This run uses the IHP SG13G2 PDK with a modified .lib file. The gates' delay, capacitance and power values were changed, so the results differ from those of the original IHP SG13G2. The other PDK files (.lef, .gds, wire RC) are unchanged.

`src/rtl/boreal_mmio_pkg.sv`:
```
// Shared definitions for the Boreal MMIO arbiter: default widths, FSM state
// encodings, requester IDs and the default host write-protection base.
package boreal_mmio_pkg;

  localparam int unsigned ADDR_W_DEF = 10;
  localparam int unsigned DATA_W_DEF = 32;
  localparam logic [9:0]  WPROT_BASE_DEF = 10'h380;

  typedef enum logic [1:0] {
    ST_IDLE  = 2'd0,
    ST_ISSUE = 2'd1,
    ST_WAIT  = 2'd2,
    ST_RESP  = 2'd3
  } mmio_state_t;

  typedef enum logic {
    REQ_HOST = 1'b0,
    REQ_CORE = 1'b1
  } req_id_t;

endpackage

```
`src/rtl/boreal_rr_arb2.sv`:
```
// Two-input round-robin arbiter. A lone requester always wins; on a tie the
// requester that was not granted last wins. The last-grant pointer advances
// only when the caller signals that the grant was accepted.
module boreal_rr_arb2
  import boreal_mmio_pkg::*;
(
  input  logic       clk,
  input  logic       rst_n,
  input  logic [1:0] req,
  input  logic       update,
  output logic [1:0] grant,
  output req_id_t    grant_id
);

  req_id_t last;

  // Grant selection: core wins if it is alone or if host was granted last
  always_comb begin
    grant_id = REQ_HOST;
    if (req[1] && (!req[0] || last == REQ_HOST)) grant_id = REQ_CORE;
    grant    = '0;
    grant[0] = req[0] && (grant_id == REQ_HOST);
    grant[1] = req[1] && (grant_id == REQ_CORE);
  end

  // Last-grant pointer; starts at core so host wins the first tie
  always_ff @(posedge clk or negedge rst_n) begin
    if (!rst_n)                last <= REQ_CORE;
    else if (update && |req)   last <= grant_id;
  end

endmodule

```
`src/rtl/boreal_mmio_arbiter.sv`:
```
// Boreal MMIO arbiter/sequencer: shares the single-port MMIO bus between the
// host frame decoder and the core sequencer, one transaction at a time.
// Optional feature macro BOREAL_MMIO_WPROT_EN: host writes at or above
// WPROT_BASE are suppressed and answered with h_rsp_err.
module boreal_mmio_arbiter
  import boreal_mmio_pkg::*;
#(
  parameter int unsigned       ADDR_W     = ADDR_W_DEF,
  parameter int unsigned       DATA_W     = DATA_W_DEF,
  parameter int unsigned       RD_LAT     = 1,
  parameter logic [ADDR_W-1:0] WPROT_BASE = ADDR_W'(WPROT_BASE_DEF)
) (
  input  logic              clk,
  input  logic              rst_n,
  input  logic              h_req_valid,
  output logic              h_req_ready,
  input  logic              h_req_we,
  input  logic [ADDR_W-1:0] h_req_addr,
  input  logic [DATA_W-1:0] h_req_wdata,
  output logic              h_rsp_valid,
  output logic [DATA_W-1:0] h_rsp_rdata,
  output logic              h_rsp_err,
  input  logic              c_req_valid,
  output logic              c_req_ready,
  input  logic              c_req_we,
  input  logic [ADDR_W-1:0] c_req_addr,
  input  logic [DATA_W-1:0] c_req_wdata,
  output logic              c_rsp_valid,
  output logic [DATA_W-1:0] c_rsp_rdata,
  output logic              mem_we,
  output logic [ADDR_W-1:0] mem_addr,
  output logic [DATA_W-1:0] mem_din,
  input  logic [DATA_W-1:0] mem_dout
);

`ifdef BOREAL_MMIO_WPROT_EN
  localparam bit PROT_EN = 1'b1;
`else
  localparam bit PROT_EN = 1'b0;
`endif

  localparam logic [2:0] LAT_LAST = 3'(RD_LAT - 1);

  mmio_state_t       state, state_nxt;
  req_id_t           grant_id, owner_q;
  logic [1:0]        grant;
  logic              idle, accept, sel_core, sel_we, prot_hit;
  logic [ADDR_W-1:0] sel_addr, addr_q;
  logic [DATA_W-1:0] sel_wdata, wdata_q, rdata_q;
  logic              we_q, err_q;
  logic [2:0]        cnt_q;

  assign idle   = (state == ST_IDLE);
  assign accept = idle && (h_req_valid || c_req_valid);

  boreal_rr_arb2 u_arb (
    .clk      (clk),
    .rst_n    (rst_n),
    .req      ({c_req_valid, h_req_valid}),
    .update   (accept),
    .grant    (grant),
    .grant_id (grant_id)
  );

  assign h_req_ready = idle && grant[0];
  assign c_req_ready = idle && grant[1];

  // Winner payload mux and host write-protection decision
  always_comb begin
    sel_core  = (grant_id == REQ_CORE);
    sel_we    = sel_core ? c_req_we    : h_req_we;
    sel_addr  = sel_core ? c_req_addr  : h_req_addr;
    sel_wdata = sel_core ? c_req_wdata : h_req_wdata;
    prot_hit  = PROT_EN && !sel_core && sel_we && (sel_addr >= WPROT_BASE);
  end

  // State register and WAIT-phase latency counter
  always_ff @(posedge clk or negedge rst_n) begin
    if (!rst_n) begin
      state <= ST_IDLE;
      cnt_q <= '0;
    end else begin
      state <= state_nxt;
      cnt_q <= (state == ST_WAIT) ? cnt_q + 3'd1 : '0;
    end
  end

  // Next-state logic
  always_comb begin
    state_nxt = state;
    unique case (state)
      ST_IDLE:  if (accept) state_nxt = ST_ISSUE;
      ST_ISSUE: state_nxt = we_q ? ST_RESP : ST_WAIT;
      ST_WAIT:  if (cnt_q == LAT_LAST) state_nxt = ST_RESP;
      ST_RESP:  state_nxt = ST_IDLE;
      default:  state_nxt = ST_IDLE;
    endcase
  end

  // Latch the accepted request; capture read data on the last WAIT cycle
  always_ff @(posedge clk or negedge rst_n) begin
    if (!rst_n) begin
      owner_q <= REQ_HOST;
      we_q    <= 1'b0;
      err_q   <= 1'b0;
      addr_q  <= '0;
      wdata_q <= '0;
      rdata_q <= '0;
    end else if (accept) begin
      owner_q <= grant_id;
      we_q    <= sel_we;
      err_q   <= prot_hit;
      addr_q  <= sel_addr;
      wdata_q <= sel_wdata;
      rdata_q <= '0;
    end else if (state == ST_WAIT && cnt_q == LAT_LAST) begin
      rdata_q <= mem_dout;
    end
  end

  assign mem_we   = (state == ST_ISSUE) && we_q && !err_q;
  assign mem_addr = addr_q;
  assign mem_din  = wdata_q;

  assign h_rsp_valid = (state == ST_RESP) && (owner_q == REQ_HOST);
  assign c_rsp_valid = (state == ST_RESP) && (owner_q == REQ_CORE);
  assign h_rsp_rdata = h_rsp_valid ? rdata_q : '0;
  assign c_rsp_rdata = c_rsp_valid ? rdata_q : '0;
  assign h_rsp_err   = h_rsp_valid && err_q;

endmodule

```
`config.mk`:
```
export PLATFORM = ihp-sg13g2
export DESIGN_NAME = boreal_mmio_arbiter
export DESIGN_NICKNAME = d
export VERILOG_FILES = /design/src/rtl/boreal_mmio_pkg.sv /design/src/rtl/boreal_rr_arb2.sv /design/src/rtl/boreal_mmio_arbiter.sv
export SDC_FILE = /design/constraint.sdc
export NUM_CORES = 1
export LEC_CHECK = 0
export ABC_AREA = 1
export BUFFER_PORTS_ARGS = -buffer_cell sg13g2_buf_2
export CORE_AREA = 25 25 185 188
export DETAILED_ROUTE_END_ITERATION = 10
export DIE_AREA = 0 0 210 213
export LIB_FILES = /design/modified/sg13g2_stdcell_typ_1p20V_25C.lib
export PLACE_DENSITY = 0.63
export RECOVER_POWER = 25
export REMOVE_ABC_BUFFERS = 1
export SLEW_MARGIN = 10
export SYNTH_ARGS = -nofsm -noshare
export SYNTH_HDL_FRONTEND = slang
export SYNTH_HIERARCHICAL = 1
export SYNTH_SLANG_ARGS = --single-unit
```
`constraint.sdc`:
```
create_clock -name clk -period 2 [get_ports clk]
set_input_delay 0.4 -clock clk [delete_from_list [all_inputs] [get_ports clk]]
set_output_delay 0.4 -clock clk [all_outputs]
set_load 0.03 [all_outputs]
```
`ihp-sg13g2_excerpts/config.mk`:
```
# From ihp-sg13g2/config.mk (excerpt)
# A value set with ?= is a default, which the design's own settings replace.
export DONT_USE_CELLS += \
sg13g2_lgcp_1 \
sg13g2_sighold \
sg13g2_slgcp_1 \
sg13g2_dfrbp_2
export MIN_ROUTING_LAYER    ?= Metal2
export MAX_ROUTING_LAYER    ?= Metal5
```
`ihp-sg13g2_excerpts/tech.lef`:
```
# From ihp-sg13g2/lef/sg13g2_tech.lef (excerpt)
LAYER Metal1
  TYPE ROUTING ;
  DIRECTION HORIZONTAL ;
  PITCH 0.42 ;
  WIDTH 0.16 ;
END Metal1
LAYER Metal2
  TYPE ROUTING ;
  DIRECTION VERTICAL ;
  PITCH 0.48 ;
  WIDTH 0.20 ;
END Metal2
LAYER Metal3
  TYPE ROUTING ;
  DIRECTION HORIZONTAL ;
  PITCH 0.42 ;
  WIDTH 0.20 ;
END Metal3
LAYER Metal4
  TYPE ROUTING ;
  DIRECTION VERTICAL ;
  PITCH 0.48 ;
  WIDTH 0.20 ;
END Metal4
LAYER Metal5
  TYPE ROUTING ;
  DIRECTION HORIZONTAL ;
  PITCH 0.42 ;
  WIDTH 0.20 ;
END Metal5
# From ihp-sg13g2/lef/sg13g2_stdcell.lef (excerpt)
SITE CoreSite
  CLASS CORE ;
  SIZE 0.48 BY 3.78 ;
END CoreSite
```
`ihp-sg13g2_excerpts/setRC.tcl`:
```
# From ihp-sg13g2/setRC.tcl (excerpt)
# kohm/um and pF/um, for estimates until the routed wires are extracted.
set_layer_rc -layer Metal2 -resistance 2.53519E-03 -capacitance 1.69121E-04
set_layer_rc -layer Metal3 -resistance 1.54329E-03 -capacitance 1.82832E-04
set_layer_rc -layer Metal4 -resistance 6.31424E-04 -capacitance 1.66454E-04
set_layer_rc -layer Metal5 -resistance 6.84051E-04 -capacitance 8.57431E-05
set_wire_rc -signal -resistance 2.07259E-03 -capacitance 1.73072E-04
set_wire_rc -clock -resistance 2.48603E-03 -capacitance 1.44812E-04
```
`ihp-sg13g2_excerpts/modified/cells.lib`:
```
/* modified .lib: these are not the original PDK's values */
/* An excerpt, not the whole library; the values are the modified ones that the flow read. Cells:
   for some kinds of gate, the type with the most instances after synthesis (run 1). It also covers
   part of the worst setup path after layout (run 1). Delay tables are given for some arcs of that
   path, cut to the rows and columns near its slews and loads. The other tables are samples, cut to
   their first index points. Other cells, attributes and tables are omitted. */
/* /design/modified/sg13g2_stdcell_typ_1p20V_25C.lib (modified) */
library (sg13g2_stdcell_typ_1p20V_25C) {
  delay_model : table_lookup;
  capacitive_load_unit (1,pf);
  leakage_power_unit : "1pW";
  time_unit : "1ns";
  voltage_unit : "1V";
  nom_voltage : 1.2;
  power_lut_template (POWER_7x7ds1) {
    variable_1 : input_transition_time;
    variable_2 : total_output_net_capacitance;
  }
  lu_table_template (TIMING_DELAY_7x7ds1) {
    variable_1 : input_net_transition;
    variable_2 : total_output_net_capacitance;
  }
  power_lut_template (passive_POWER_7x1ds1) {
    variable_1 : input_transition_time;
  }
  cell (sg13g2_a21oi_1) {
    area : 9.072;
    cell_leakage_power : 129.359;
    pin (Y) {
      direction : "output";
      function : "!((A1*A2)+B1)";
      timing () {
        related_pin : "A1";
        timing_sense : negative_unate;
        timing_type : combinational;
        cell_rise (TIMING_DELAY_7x7ds1) {
          index_1 ("0.0186, 0.0966, 0.174");
          index_2 ("0.001, 0.0234, 0.039");
          values ( \
            "0.0455029, 0.173342, 0.260674", \
            "0.0704684, 0.204827, 0.29257", \
            "0.0841345, 0.231298, 0.320158" \
          );
        }
      }
    }
    pin (A1) {
      direction : "input";
      capacitance : 0.0030742;
      rise_capacitance : 0.00304564;
      fall_capacitance : 0.00310276;
    }
    pin (A2) {
      direction : "input";
      capacitance : 0.00311048;
      rise_capacitance : 0.00315774;
      fall_capacitance : 0.00306322;
    }
    pin (B1) {
      direction : "input";
      capacitance : 0.00293586;
      rise_capacitance : 0.00300778;
      fall_capacitance : 0.00286395;
    }
  }
  cell (sg13g2_and2_1) {
    area : 9.072;
    cell_leakage_power : 121.097;
    pin (X) {
      direction : "output";
      function : "(A*B)";
      timing () {
        related_pin : "A";
        timing_sense : positive_unate;
        timing_type : combinational;
        cell_rise (TIMING_DELAY_7x7ds1) {
          index_1 ("0.0186, 0.0966");
          index_2 ("0.001, 0.0234");
          values ( \
            "0.0430934, 0.0878033", \
            "0.0640167, 0.109359" \
          );
        }
      }
    }
    pin (A) {
      direction : "input";
      capacitance : 0.00246628;
      rise_capacitance : 0.00246804;
      fall_capacitance : 0.00246452;
    }
    pin (B) {
      direction : "input";
      capacitance : 0.00246004;
      rise_capacitance : 0.00251181;
      fall_capacitance : 0.00240826;
    }
  }
  cell (sg13g2_buf_2) {
    area : 9.072;
    pin (X) {
      direction : "output";
      function : "A";
      timing () {
        related_pin : "A";
        timing_sense : positive_unate;
        timing_type : combinational;
        cell_rise (TIMING_DELAY_7x7ds1) {
          index_1 ("0.0186, 0.0966");
          index_2 ("0.001, 0.0468");
          values ( \
            "0.0454153, 0.102224", \
            "0.0757418, 0.133426" \
          );
        }
      }
    }
    pin (A) {
      direction : "input";
      capacitance : 0.00238353;
      rise_capacitance : 0.00242333;
      fall_capacitance : 0.00234372;
    }
  }
  cell (sg13g2_buf_4) {
    area : 14.5152;
    cell_leakage_power : 360.969;
    pin (X) {
      direction : "output";
      function : "A";
    }
    pin (A) {
      direction : "input";
      capacitance : 0.00336896;
      rise_capacitance : 0.00351187;
      fall_capacitance : 0.00322605;
    }
  }
  cell (sg13g2_dfrbpq_1) {
    area : 48.9888;
    cell_leakage_power : 408.413;
    pin (Q) {
      direction : "output";
      function : "IQ";
      timing () {
        related_pin : "CLK";
        timing_sense : non_unate;
        timing_type : rising_edge;
        cell_rise (TIMING_DELAY_7x7ds1) {
          index_1 ("0.0186, 0.0966");
          index_2 ("0.0234, 0.039");
          values ( \
            "0.214909, 0.256926", \
            "0.251911, 0.29404" \
          );
        }
      }
    }
    pin (CLK) {
      direction : "input";
      capacitance : 0.00249271;
      rise_capacitance : 0.00267242;
      fall_capacitance : 0.00228306;
      internal_power () {
        rise_power (passive_POWER_7x1ds1) {
          index_1 ("0.0186, 0.0966, 0.174");
          values ( \
            "0.00695948, 0.00671611, 0.00673275" \
          );
        }
      }
    }
    pin (D) {
      direction : "input";
      capacitance : 0.00127766;
      rise_capacitance : 0.00126858;
      fall_capacitance : 0.00128675;
    }
    pin (RESET_B) {
      direction : "input";
      capacitance : 0.00457799;
      rise_capacitance : 0.00458693;
      fall_capacitance : 0.00457054;
    }
    ff (IQ,IQN) {
      clear : "RESET_B'";
      clocked_on : "CLK";
      next_state : "D";
    }
  }
  cell (sg13g2_inv_1) {
    area : 5.4432;
    cell_leakage_power : 70.5636;
    pin (Y) {
      direction : "output";
      function : "!(A)";
      timing () {
        related_pin : "A";
        timing_sense : negative_unate;
        timing_type : combinational;
        cell_fall (TIMING_DELAY_7x7ds1) {
          index_1 ("0.0186, 0.0966");
          index_2 ("0.039, 0.0648");
          values ( \
            "0.0895507, 0.137362", \
            "0.130605, 0.179474" \
          );
        }
      }
    }
    pin (A) {
      direction : "input";
      capacitance : 0.00301082;
      rise_capacitance : 0.00306516;
      fall_capacitance : 0.0029565;
    }
  }
  cell (sg13g2_nand2_1) {
    area : 7.2576;
    cell_leakage_power : 76.3709;
    pin (Y) {
      direction : "output";
      function : "!(A*B)";
      timing () {
        related_pin : "B";
        timing_sense : negative_unate;
        timing_type : combinational;
        cell_fall (TIMING_DELAY_7x7ds1) {
          index_1 ("0.0966, 0.174, 0.3294");
          index_2 ("0.001, 0.0234");
          values ( \
            "0.0596944, 0.16506", \
            "0.0739712, 0.196359", \
            "0.0923331, 0.247586" \
          );
        }
      }
      internal_power () {
        related_pin : "B";
        rise_power (POWER_7x7ds1) {
          index_1 ("0.0186, 0.0966");
          index_2 ("0.001, 0.0234");
          values ( \
            "0.00209078, 0.00224892", \
            "0.00192727, 0.00210301" \
          );
        }
      }
    }
    pin (A) {
      direction : "input";
      capacitance : 0.00297251;
      rise_capacitance : 0.00301547;
      fall_capacitance : 0.00292955;
    }
    pin (B) {
      direction : "input";
      capacitance : 0.00306746;
      rise_capacitance : 0.00318891;
      fall_capacitance : 0.00294601;
    }
  }
  cell (sg13g2_nor2_1) {
    area : 7.2576;
    cell_leakage_power : 86.2404;
    pin (Y) {
      direction : "output";
      function : "!(A+B)";
      timing () {
        related_pin : "B";
        timing_sense : negative_unate;
        timing_type : combinational;
        cell_rise (TIMING_DELAY_7x7ds1) {
          index_1 ("0.0186, 0.0966");
          index_2 ("0.001, 0.0234");
          values ( \
            "0.0280005, 0.132628", \
            "0.0460715, 0.160519" \
          );
        }
      }
    }
    pin (A) {
      direction : "input";
      capacitance : 0.00304068;
      rise_capacitance : 0.00301218;
      fall_capacitance : 0.00306918;
    }
    pin (B) {
      direction : "input";
      capacitance : 0.00291906;
      rise_capacitance : 0.00299277;
      fall_capacitance : 0.00284534;
    }
  }
  cell (sg13g2_nor2_2) {
    area : 10.8864;
    pin (Y) {
      direction : "output";
      function : "!(A+B)";
      timing () {
        related_pin : "B";
        timing_sense : negative_unate;
        timing_type : combinational;
        cell_rise (TIMING_DELAY_7x7ds1) {
          index_1 ("0.0186, 0.0966, 0.174, 0.3294");
          index_2 ("0.001, 0.0234, 0.039");
          values ( \
            "0.0245381, 0.0784606, 0.11453", \
            "0.0407521, 0.105261, 0.142141", \
            "0.0490953, 0.127674, 0.167816", \
            "0.060666, 0.161948, 0.210683" \
          );
        }
      }
    }
    pin (A) {
      direction : "input";
      capacitance : 0.00580332;
      rise_capacitance : 0.0057576;
      fall_capacitance : 0.00584904;
    }
    pin (B) {
      direction : "input";
      capacitance : 0.00560432;
      rise_capacitance : 0.00575112;
      fall_capacitance : 0.00545751;
    }
  }
  cell (sg13g2_o21ai_1) {
    area : 9.072;
    cell_leakage_power : 164.632;
    pin (Y) {
      direction : "output";
      function : "!((A1+A2)*B1)";
      timing () {
        related_pin : "A1";
        timing_sense : negative_unate;
        timing_type : combinational;
        cell_rise (TIMING_DELAY_7x7ds1) {
          index_1 ("0.0186, 0.0966");
          index_2 ("0.001, 0.0234, 0.039");
          values ( \
            "0.0481259, 0.161011, 0.238308", \
            "0.0686508, 0.184343, 0.261844" \
          );
        }
      }
      internal_power () {
        related_pin : "B1";
        rise_power (POWER_7x7ds1) {
          index_1 ("0.0186, 0.0966, 0.174");
          index_2 ("0.001, 0.0234");
          values ( \
            "0.00105295, 0.00137225", \
            "0.00095759, 0.0012255", \
            "0.00104978, 0.00113556" \
          );
        }
      }
    }
    pin (A1) {
      direction : "input";
      capacitance : 0.00293325;
      rise_capacitance : 0.00301384;
      fall_capacitance : 0.00285266;
    }
    pin (A2) {
      direction : "input";
      capacitance : 0.00290632;
      rise_capacitance : 0.00306896;
      fall_capacitance : 0.00274368;
    }
    pin (B1) {
      direction : "input";
      capacitance : 0.00279238;
      rise_capacitance : 0.00287067;
      fall_capacitance : 0.00271409;
    }
  }
  cell (sg13g2_tielo) {
    area : 7.2576;
    cell_leakage_power : 74.6239;
    pin (L_LO) {
      direction : "output";
      function : "0";
    }
  }
}
```
# results with the modified .lib
* Cells and area after synthesis (run 1), for the excerpt's cell types
** Instances and area
- dfrbpq_1 :: count 82, total area 4017.1 µm²
- o21ai_1 :: count 82, total area 743.9 µm²
- nand2_1 :: count 79, total area 573.4 µm²
- nor2_1 :: count 67, total area 486.3 µm²
- a21oi_1 :: count 46, total area 417.3 µm²
- inv_1 :: count 42, total area 228.6 µm²
- buf_4 :: count 13, total area 188.7 µm²
- buf_2 :: count 7, total area 63.5 µm²
- nor2_2 :: count 5, total area 54.4 µm²
- and2_1 :: count 2, total area 18.1 µm²
- tielo :: count 1, total area 7.3 µm²
- types not in the excerpt (7) :: count 68, total area 722.1 µm²
- all cells :: count 494, total area 7520.7 µm²

* Cell delays on the worst setup path of the routed design (run 1)
With extracted wires. A load is pins plus wire; the timer also models wire resistance, so a delay can differ from the table's value at that load.
** Launch
- Kind :: register -> output
- Launch clock arrival :: 0.2239 ns
** Arc by arc
- dfrbpq_1 :: timing arc CLK -> Q, transitions rise -> rise, input wire delay 0.0000 ns, slew at the input 0.0205 ns, fanout 5, load capacitance 0.0258 pF, arc delay 0.2222 ns
- nand2_1 :: timing arc B -> Y, transitions rise -> fall, input wire delay 0.0003 ns, slew at the input 0.1074 ns, fanout 3, load capacitance 0.0164 pF, arc delay 0.1356 ns
- nor2_2 :: timing arc B -> Y, transitions fall -> rise, input wire delay 0.0002 ns, slew at the input 0.1139 ns, fanout 2, load capacitance 0.0083 pF, arc delay 0.0647 ns
- inv_1 :: timing arc A -> Y, transitions rise -> fall, input wire delay 0.0001 ns, slew at the input 0.0519 ns, fanout 8, load capacitance 0.0496 pF, arc delay 0.1255 ns
- buf_1 :: timing arc A -> X, transitions fall -> fall, input wire delay 0.0025 ns, slew at the input 0.1318 ns, fanout 6, load capacitance 0.0308 pF, arc delay 0.1359 ns
- buf_1 :: timing arc A -> X, transitions fall -> fall, input wire delay 0.0005 ns, slew at the input 0.0826 ns, fanout 8, load capacitance 0.0296 pF, arc delay 0.1212 ns
- nor2_1 :: timing arc B -> Y, transitions fall -> rise, input wire delay 0.0004 ns, slew at the input 0.0792 ns, fanout 1, load capacitance 0.0035 pF, arc delay 0.0548 ns
- buf_2 :: timing arc A -> X, transitions rise -> rise, input wire delay 0.0000 ns, slew at the input 0.0459 ns, fanout 1, load capacitance 0.0332 pF, arc delay 0.0959 ns
** End of the path
- Arrival time :: 1.1841 ns
- Data required time :: 1.6000 ns
- Slack :: 0.4159 ns

# results with the modified .lib
==> out/results.txt, run 1 <==
cells along the critical path = nand2_1, nor2_2, inv_1, buf_1, buf_1, nor2_1, buf_2
DP HPWL = 17.7 mm
Fin Clk Skew = 6.42 ps
Hold Path Class = reg -> reg
NumNets Final = 894
CTS clk-pin slew, worst paths = 20 ps
post-synthesis cell area = 0.00752 mm²
Setup CP Type = reg -> out
antenna-violating nets left = 0
core box area = 0.0253 mm²
worst hold margin = 259 ps
uppermost layer routed = Metal5
gpl congestion = 0.594
vias in the first global route = 4186
Leak = 1.24 µW
DIE WIDTH = 210 µm
clk sinks = 82
Worst EP required = 1600 ps
CTS Root Cell = buf_8
CTS tree = built
Synth Warn # = 4
share of post-route cells with drive strength above 1 = 35.5%
Buffers on Ports = 232
post-layout util = 41.4%
Vias = 3964
Max Slew Vio Count = 0
wl on Metal2 = 9.75 mm
hold violation count in the final report = 0
post-synthesis mux area share = 0%
Pre-antenna DRT Iters = 4
max-cap viol count = 0
DIE AREA = 0.0447 mm²
Final Cell Area = 0.0105 mm²
n_diodes = 0
Wirelength per Cell = 26.5 µm
largest net degree at the start of global routing = 17
initial core utilization = 29.7%
grt total ovfl = 0
clk buf depth = 2
PostCTS Resize Cnt = 0
Slew headroom = 87.9%
complex-gate fraction of the synthesized area = 15.4%
# Taps = 0
WL final = 20.8 mm
Syn Inst Count = 494
count of different cell masters after synthesis = 18
Overall Global Routing Usage = 6.11%
Worst Max-Slew Pin Slew = 304 ps
WL Metal4 = 117 µm
slowest CP cell = dfrbpq_1
Period Utilization, post-route = 79.2%
Detail Route Metal3 WL = 10.9 mm
post-synthesis simple-gate area fraction = 21.0%
post-layout total power = 6500 µW
crit path max fanout = 8
Row Count = 42
final setup fails = 0
sequential-to-total area share from yosys stat = 53.4%
Area after DPL = 0.00960 mm²
first-pass GRT wire length = 30.0 mm
synthesized flop and latch total = 82
crit path capture type = output pin
clock buffer count from CTS = 17
max-fanout violation count = 1
xor-xnor portion of the synthesized cell area = 0%
Die Ht = 213 µm
vias per cell = 5.06
Setup Fix Bufs, Post-CTS = 0
Syn Area/Cell = 15.2 µm²
main combinational cell family by area after synthesis = simple AND/OR/NAND/NOR gates
slowest stage delay, CP = 220 ps
Setup crit start kind = register
outcome = finished, violations left
Post-route DRC = 0
Worst-Skew Late Latency = 220 ps
final setup TNS = 0 ps
RSZ-0062 raised after global routing = no
Detailed Route Iter0 Violations = 150
hold buffers post-CTS = 0
I/O pins = 234
Layout area overhead = 39.1%
initial antenna violation count = 0
Crit path top cell by count = buf_1
crit path DAT = 1180 ps
H-tree depth = 4
violated checks = fanout limit
Max Clk Rate = 631 MHz
Final min period = 1580 ps
Fillers = 1610
Pwr Density = 621 mW/mm²
maximum vdd drop = 5.95 mV
through the flow:
step / worst slack, ps / cells
2_1_floorplan: -714 / 459
3_3_place_gp: 603 / 753
3_5_place_dp: 589 / 753
4_1_cts: 344 / 784
5_1_grt: 227 / 784
6_report: 416 / 784
report_power, final:
part,internal [µW],switching (µW),total [µW]
combinational,758,1600,2360
clock,1440,490,1930
sequential,2020,184,2210
critical path, delay by kind of cell, from the launching register on:
family                 cells  cell delay [ps]
buffers and inverters      4              490
DFF                        1              220
and+or+nand+nor            3              250
layout by cell type, fill, tap and decap left out:
cell,count
nor2b_1,43
nor3_1,3
inv_2,3
dfrbpq_1,82
buf_8,1
buf_2,250
and2_1,2
nor2_2,5
inv_4,1
a21oi_1,46
nand2_2,2
buf_16,16
nand2_1,80
nor2_1,67
inv_1,42
tielo,1
o21ai_1,82
buf_1,58
cell families (layout without fill, tap and decap cells):
| kind of cell | after synthesis | count (layout) |
|---|---|---|
| AO/OA/AOI/OAI | 128 | 128 |
| AND/OR/NAND/NOR | 202 | 202 |
| buffers and inverters | 81 | 371 |
| other | 1 | 1 |
| flip-flops | 82 | 82 |
registers in the layout (all words and copies together) (netlist names):
signal      cells
cnt_q           3
state           2
owner_q         1
mem_addr       10
rdata_q        32
u_arb/last      1
we_q            1
mem_din        32
cells in the mapped netlist (all sizes together):
cell type	instances	share of area (%)
and2	2	0.24
o21ai	82	9.9
tielo	1	0.097
a21oi	46	5.5
buf	35	6.5
nand2	82	8.1
nor3	3	0.36
nor2	72	7.2
dfrbpq	82	53
inv	46	3.5
nor2b	43	5.2
path summary, 6_finish.rpt:
check                                 endpoint  cells past startpoint     start  slack (ps)
worst max-delay path            c_rsp_rdata[7]                      7  state[1]         420
worst min-delay path                  cnt_q[0]                      1  cnt_q[0]         260
worst max register to register     rdata_q[14]                      7  state[1]         860
worst min register to register        cnt_q[0]                      1  cnt_q[0]         260
max in group asynchronous           rdata_q[5]                      4     rst_n        1020
min in group asynchronous          mem_din[22]                      1     rst_n         430
layout make-up:
cell class | instances | area [µm²] | area share (%)
repair buffers | 294 | 2560 | 24.5
inverters | 46 | 261 | 2.50
flip-flops and latches | 82 | 4020 | 38.4
multi-input cells | 330 | 2740 | 26.2
clock buffers | 31 | 876 | 8.38
tie cells | 1 | 7.26 | 0.0694
per-layer routing:
| metal | vias up | global-route usage [%] |
|---|---|---|
| Metal1 | 2194 | - |
| Metal4 | 4 | 0 |
| Metal5 | - | 0 |
| Metal2 | 1741 | 12.9 |
| Metal3 | 25 | 11.6 |
Note: power is estimated with default switching activity, not from simulation.
==> run 2: changes to the inputs <==
--- a/config.mk
+++ b/config.mk
@@ -11,7 +11,7 @@
 export DETAILED_ROUTE_END_ITERATION = 10
 export DIE_AREA = 0 0 210 213
 export LIB_FILES = /design/modified/sg13g2_stdcell_typ_1p20V_25C.lib
-export PLACE_DENSITY = 0.63
+export PLACE_DENSITY = 0.65
 export RECOVER_POWER = 25
 export REMOVE_ABC_BUFFERS = 1
 export SLEW_MARGIN = 10
==> constraint.sdc (replaced) <==
create_clock -name clk -period 1.4 [get_ports clk]
set_input_delay 0.28 -clock clk [delete_from_list [all_inputs] [get_ports clk]]
set_output_delay 0.28 -clock clk [all_outputs]
set_load 0.03 [all_outputs]
# results with the modified .lib
==> out/results.txt, run 2 (synthesized netlist as in run 1, its figures left out) <==
DIE WIDTH = 210 µm (unchanged)
CP Buf/Inv Count = 3 (-1)
Overall Global Routing Usage = 6.20% (+0.090 points)
crit path max fanout = 8 (unchanged)
slowest CP cell = dfrbpq_1
maximum vdd drop = 12.4 mV (+110%)
CP top delay family = buffers and inverters
Worst EP required = 1120 ps (-480 ps)
Leak = 1.23 µW (-0.84%)
Final Cell Area = 0.0106 mm² (+0.92%)
Worst Max-Slew Pin Slew = 290 ps (-14.0 ps)
Layout Cells excl Fill = 792 (+1.0%)
Wirelength per Cell = 26.7 µm (+0.98%)
logic gate share of total power = 36.6% (+0.3 points)
post-layout util = 41.7% (+0.38 points)
worst hold path endpoint = rdata_q[31]
wl on Metal2 = 9.95 mm (+2.1%)
Hold Path Class = in -> reg
share of post-route cells with drive strength above 1 = 35.6% (+0.15 points)
DP Cell Count = 761 (+1.1%)
CTS Root Cell = buf_8
clk sinks = 82 (unchanged)
max-fanout violation count = 1 (unchanged)
gpl congestion = 0.593 (-0.15%)
reg2reg end = rdata_q[3]
hold_sp = mem_dout[31]
Post-route DRC = 0 (unchanged)
Area after DPL = 0.00970 mm² (+1.0%)
RSZ-0062 raised after global routing = no
Detailed Route Iter0 Violations = 103 (-31%)
Vias = 3972 (+0.20%)
Clock Power Share = 29.6% (about the same)
Sequential Power Share = 33.8% (-0.2 points)
Pwr Density = 886 mW/mm² (+43%)
I/O pins = 234 (unchanged)
clk buf depth = 2 (unchanged)
final setup TNS = 0 ps (unchanged)
Setup crit start kind = register
Fillers = 1611 (+0.062%)
Detail Route Metal3 WL = 11.2 mm (+3.0%)
Setup Fix Bufs, Post-CTS = 0 (unchanged)
WL final = 21.2 mm (+2.0%)
violated checks = fanout limit
core box area = 0.0253 mm² (unchanged)
Final min period = 1260 ps
max-cap viol count = 0 (unchanged)
Period Utilization, post-route = 89.7%
DP HPWL = 18.0 mm (+1.8%)
vias per cell = 5.02 (-0.81%)
Max Slew Vio Count = 0 (unchanged)
H-tree depth = 4 (unchanged)
Worst-Skew Late Latency = 220 ps (about the same)
crit path capture type = output pin
commonest non-fill, non-tap cell in the layout = buf_2
Fin Clk Skew = 1.24 ps (-5.18 ps)
Die Ht = 213 µm (unchanged)
Pre-antenna DRT Iters = 4 (unchanged)
Int Pwr = 6070 µW (+44%)
worst reg2reg path startpoint = state[1]
antenna-violating nets left = 0 (unchanged)
first-pass GRT wire length = 30.5 mm (+1.6%)
WL Metal4 = 15 µm (-87%)
outcome = finished, violations left
# Taps = 0 (unchanged)
DIE AREA = 0.0447 mm² (unchanged)
initial antenna violation count = 0 (unchanged)
n_diodes = 0 (unchanged)
CTS clk-pin slew, worst paths = 20 ps (about the same)
cells along the critical path = nand2_2, nor2_2, inv_2, buf_1, nor2_1, buf_2
largest net degree at the start of global routing = 17 (unchanged)
grt total ovfl = 0 (unchanged)
Setup CP Type = reg -> out
switching share of power = 35.1% (+0.14 points)
NetSw = 3290 µW (+45%)
Layout area overhead = 40.4%
Slew headroom = 88.4% (+0.56 points)
post-layout total power = 9350 µW (+44%)
Max Clk Rate = 796 MHz
Row Count = 42 (unchanged)
most frequent cells in the layout = buf_2 (249), o21ai_1 (82), dfrbpq_1 (82)
hold violation count in the final report = 0 (unchanged)
Hold Path Depth = 3 (+2)
CTS tree = built
reg2reg path depth = 5 (-2)
slowest stage delay, CP = 230 ps (about the same)
initial core utilization = 29.7% (unchanged)
vias in the first global route = 4222 (+0.86%)
flop2flop setup slack = 220 ps (-640 ps)
crit path DAT = 980 ps (-200 ps)
NumNets Final = 902 (+0.89%)
clock buffer count from CTS = 17 (unchanged)
final setup fails = 0 (unchanged)
Buffers on Ports = 232 (unchanged)
[run 2: cell type report]
class | instances | area (µm²) | share of cell area (%)
inverters | 46 | 265 | 2.51
flip-flops and latches | 82 | 4020 | 38.0
repair buffers | 302 | 2650 | 25.1
clock buffers | 31 | 876 | 8.30
multi-input cells | 330 | 2740 | 26.0
tie cells | 1 | 7.26 | 0.0687
[run 2: how the worst max path moves through the flow]
stage	slack, ps	end	startpoint	cells past startpoint
2_1_floorplan	-1190	rdata_q[0]	h_req_valid	3
3_3_place_gp	260	rdata_q[3]	state[1]	5
3_5_place_dp	250	h_rsp_rdata[23]	state[1]	6
4_1_cts	40	h_rsp_rdata[23]	state[1]	6
5_1_grt	20	c_rsp_rdata[25]	state[1]	6
6_report	140	h_rsp_rdata[11]	state[1]	6
[run 2: power by group through the flow]
| stage | Clock [µW] | Sequential, µW | Combinational, µW |
|---|---|---|---|
| floorplan | 0 | 3600 | 1470 |
| global route | 2910 | 3230 | 3810 |
| finish | 2760 | 3160 | 3430 |
| CTS | 2820 | 3180 | 3490 |
| global placement | 0 | 3170 | 3450 |
| detailed placement | 0 | 3170 | 3490 |
[run 2: through the flow]
stage	setup slack (ps)	hold slack, ps
3_3_place_gp	259	256
3_5_place_dp	246	253
2_1_floorplan	-1190	240
5_1_grt	24.0	180
6_report	144	199
4_1_cts	40.9	176
[run 2: metal layers]
metal	part of all wire, %	GRT usage (%)
Metal2	47	12.7
Metal3	53	12.1
Metal4	0.071	0
Metal5	0	0
[run 2: timing repair]
item / in CTS / in global routing
setup endpoints to repair: 1 / 33
resized for setup: 1 / 2
hold buffers: 0 / 0
[run 2: tightest hold or removal path, delay by kind of cell]
| kind | cells | cell delay (ps) |
|---|---|---|
| buf+inv | 1 | 50 |
| simple gates | 1 | 30 |
| compound gates | 1 | 20 |
==> run 3: changes to the inputs <==
--- a/config.mk
+++ b/config.mk
@@ -7,11 +7,11 @@
 export LEC_CHECK = 0
 export ABC_AREA = 1
 export BUFFER_PORTS_ARGS = -buffer_cell sg13g2_buf_2
-export CORE_AREA = 25 25 185 188
+export CORE_AREA = 25 25 159 162
 export DETAILED_ROUTE_END_ITERATION = 10
-export DIE_AREA = 0 0 210 213
+export DIE_AREA = 0 0 184 187
 export LIB_FILES = /design/modified/sg13g2_stdcell_typ_1p20V_25C.lib
-export PLACE_DENSITY = 0.65
+export PLACE_DENSITY = 0.85
 export RECOVER_POWER = 25
 export REMOVE_ABC_BUFFERS = 1
 export SLEW_MARGIN = 10
# results with the modified .lib
==> out/results.txt, run 3 (synthesized netlist as in run 1, its figures left out) <==
CTS clk-pin slew, worst paths = 30 ps (about the same)
reg2reg end = rdata_q[25]
core box area = 0.0177 mm² (-30%)
Final min period = 1270 ps (+15.3 ps)
violated checks = fanout limit
Buffers on Ports = 232 (unchanged)
flop2flop setup slack = 220 ps (about the same)
Post-route DRC = 0 (unchanged)
Pwr Density = 817 mW/mm² (-7.8%)
Worst EP required = 1120 ps (about the same)
vias per cell = 4.94 (-1.6%)
Setup CP Type = reg -> out
initial antenna violation count = 0 (unchanged)
I/O pins = 234 (unchanged)
Hold Path Class = in -> reg
first-pass GRT wire length = 29.5 mm (-3.3%)
largest net degree at the start of global routing = 17 (unchanged)
final setup TNS = 0 ps (unchanged)
final setup fails = 0 (unchanged)
Int Pwr = 5130 µW (-15%)
Setup Fix Bufs, Post-CTS = 0 (unchanged)
DP HPWL = 17.3 mm (-3.9%)
DIE WIDTH = 184 µm (-12%)
maximum vdd drop = 12.0 mV (-3.7%)
Period Utilization, post-route = 90.8% (+1.1 points)
outcome = finished, violations left
n_diodes = 0 (unchanged)
gpl congestion = 0.619 (+4.2%)
grt total ovfl = 0 (unchanged)
Vias = 3889 (-2.1%)
Detailed Route Iter0 Violations = 178 (+73%)
Max Clk Rate = 787 MHz (-1.2%)
Layout Cells excl Fill = 788 (-0.51%)
Clock Power Share = 20.5% (-9.1 points)
DP Cell Count = 757 (-0.53%)
clock buffer count from CTS = 17 (unchanged)
clk sinks = 82 (unchanged)
Sequential Power Share = 38.2% (+4.4 points)
post-layout util = 57.5% (+16 points)
logic gate share of total power = 41.3% (+4.7 points)
DIE AREA = 0.0344 mm² (-23%)
CTS tree = built
Fin Clk Skew = 4.32 ps (+3.08 ps)
switching share of power = 38.2% (+3.0 points)
antenna-violating nets left = 0 (unchanged)
CTS Root Cell = buf_4
# Taps = 0 (unchanged)
Wirelength per Cell = 25.8 µm (-3.5%)
commonest non-fill, non-tap cell in the layout = buf_2
Leak = 0.641 µW (-48%)
Worst Max-Slew Pin Slew = 282 ps (-7.90 ps)
RSZ-0062 raised after global routing = no
worst reg2reg path startpoint = state[0]
slowest CP cell = dfrbpq_1
worst hold margin = 166 ps (-32.9 ps)
Placement Setup Slack = 256 ps (+9.54 ps)
max-fanout violation count = 1 (unchanged)
Layout area overhead = 35.1%
WL final = 20.3 mm (-4.0%)
vias in the first global route = 4236 (+0.33%)
crit path max fanout = 7 (-1)
Worst-Skew Late Latency = 250 ps (+30 ps)
H-tree depth = 4 (unchanged)
Worst Slack Setup Final = 129 ps (-15.3 ps)
initial core utilization = 42.6% (+13 points)
NetSw = 3170 µW (-3.7%)
Die Ht = 187 µm (-12%)
Slew headroom = 88.8% (+0.32 points)
crit path capture type = output pin
worst setup path end = h_rsp_rdata[3]
Overall Global Routing Usage = 7.89% (+1.7 points)
Max Slew Vio Count = 0 (unchanged)
cells along the critical path = nand2_2, nor2_2, inv_2, buf_1, nor2_1, buf_2
crit path DAT = 990 ps (about the same)
slowest stage delay, CP = 220 ps (about the same)
hold violation count in the final report = 0 (unchanged)
Setup crit start kind = register
share of post-route cells with drive strength above 1 = 35.7% (+0.054 points)
Worst setup startpoint = state[0]
NumNets Final = 898 (-0.44%)
Row Count = 35 (-17%)
Pre-antenna DRT Iters = 4 (unchanged)
reg2reg path depth = 6 (+1)
most frequent cells in the layout = buf_2 (248), o21ai_1 (82), dfrbpq_1 (81)
max-cap viol count = 0 (unchanged)
clk buf depth = 2 (unchanged)
[run 3: cell count changes in the layout (fill, tap and decap cells not counted)]
cell,change
buf_4,+1
buf_16,-16
dfrbpq_1,-1
buf_8,+14
dfrbpq_2,+1
buf_2,-1
buf_1,-2
[run 3: final cells by class]
class                   instances  area (µm²)
clock buffers                  31         519
multi-input cells             330        2740
tie cells                       1        7.26
repair buffers                298        2600
fillers                      1012        7500
inverters                      46         265
flip-flops and latches         82        4020
[run 3: stage by stage]
stage,instance area [µm²],power [µW]
floorplan,7030,5080
global route,10200,8870
finish,10200,8300
global placement,9630,6540
detailed placement,9630,6610
CTS,10200,8360
[run 3: what timing repair did]
item                                    in CTS  in global routing
hold buffers                                 0                  0
resized for setup                            1                  5
endpoints found under the setup margin      21                 59
[run 3: power by group through the flow]
stage	sequential, µW	clock [µW]	combinational, µW
floorplan	3600	0	1470
global placement	3170	0	3360
detailed placement	3180	0	3430
CTS	3180	1740	3440
global route	3250	1830	3800
finish	3170	1700	3420
[run 3: worst min path at each step]
stage            startpoint          end  cells past startpoint
6_report       mem_dout[31]  rdata_q[31]                      3
5_1_grt        mem_dout[31]  rdata_q[31]                      3
4_1_cts        mem_dout[31]  rdata_q[31]                      3
3_5_place_dp       cnt_q[0]     cnt_q[0]                      1
3_3_place_gp       cnt_q[0]     cnt_q[0]                      1
2_1_floorplan      cnt_q[0]     cnt_q[0]                      1
[run 3: routing by layer]
layer   vias up  wire length (µm)  part of all wire [%]  GRT usage, %
Metal5        -                 0                     0             0
Metal4        0                 5                 0.025             0
Metal3        4             11300                    55          15.5
Metal2     1679              9070                    45          16.0
Metal1     2206                 -                     -             -
[run 3: critical path: cells and delay by family, from the launching register on]
family / cells / cell delay [ps]
buf+inv: 3 / 300
flops: 1 / 220
simple gates: 3 / 220
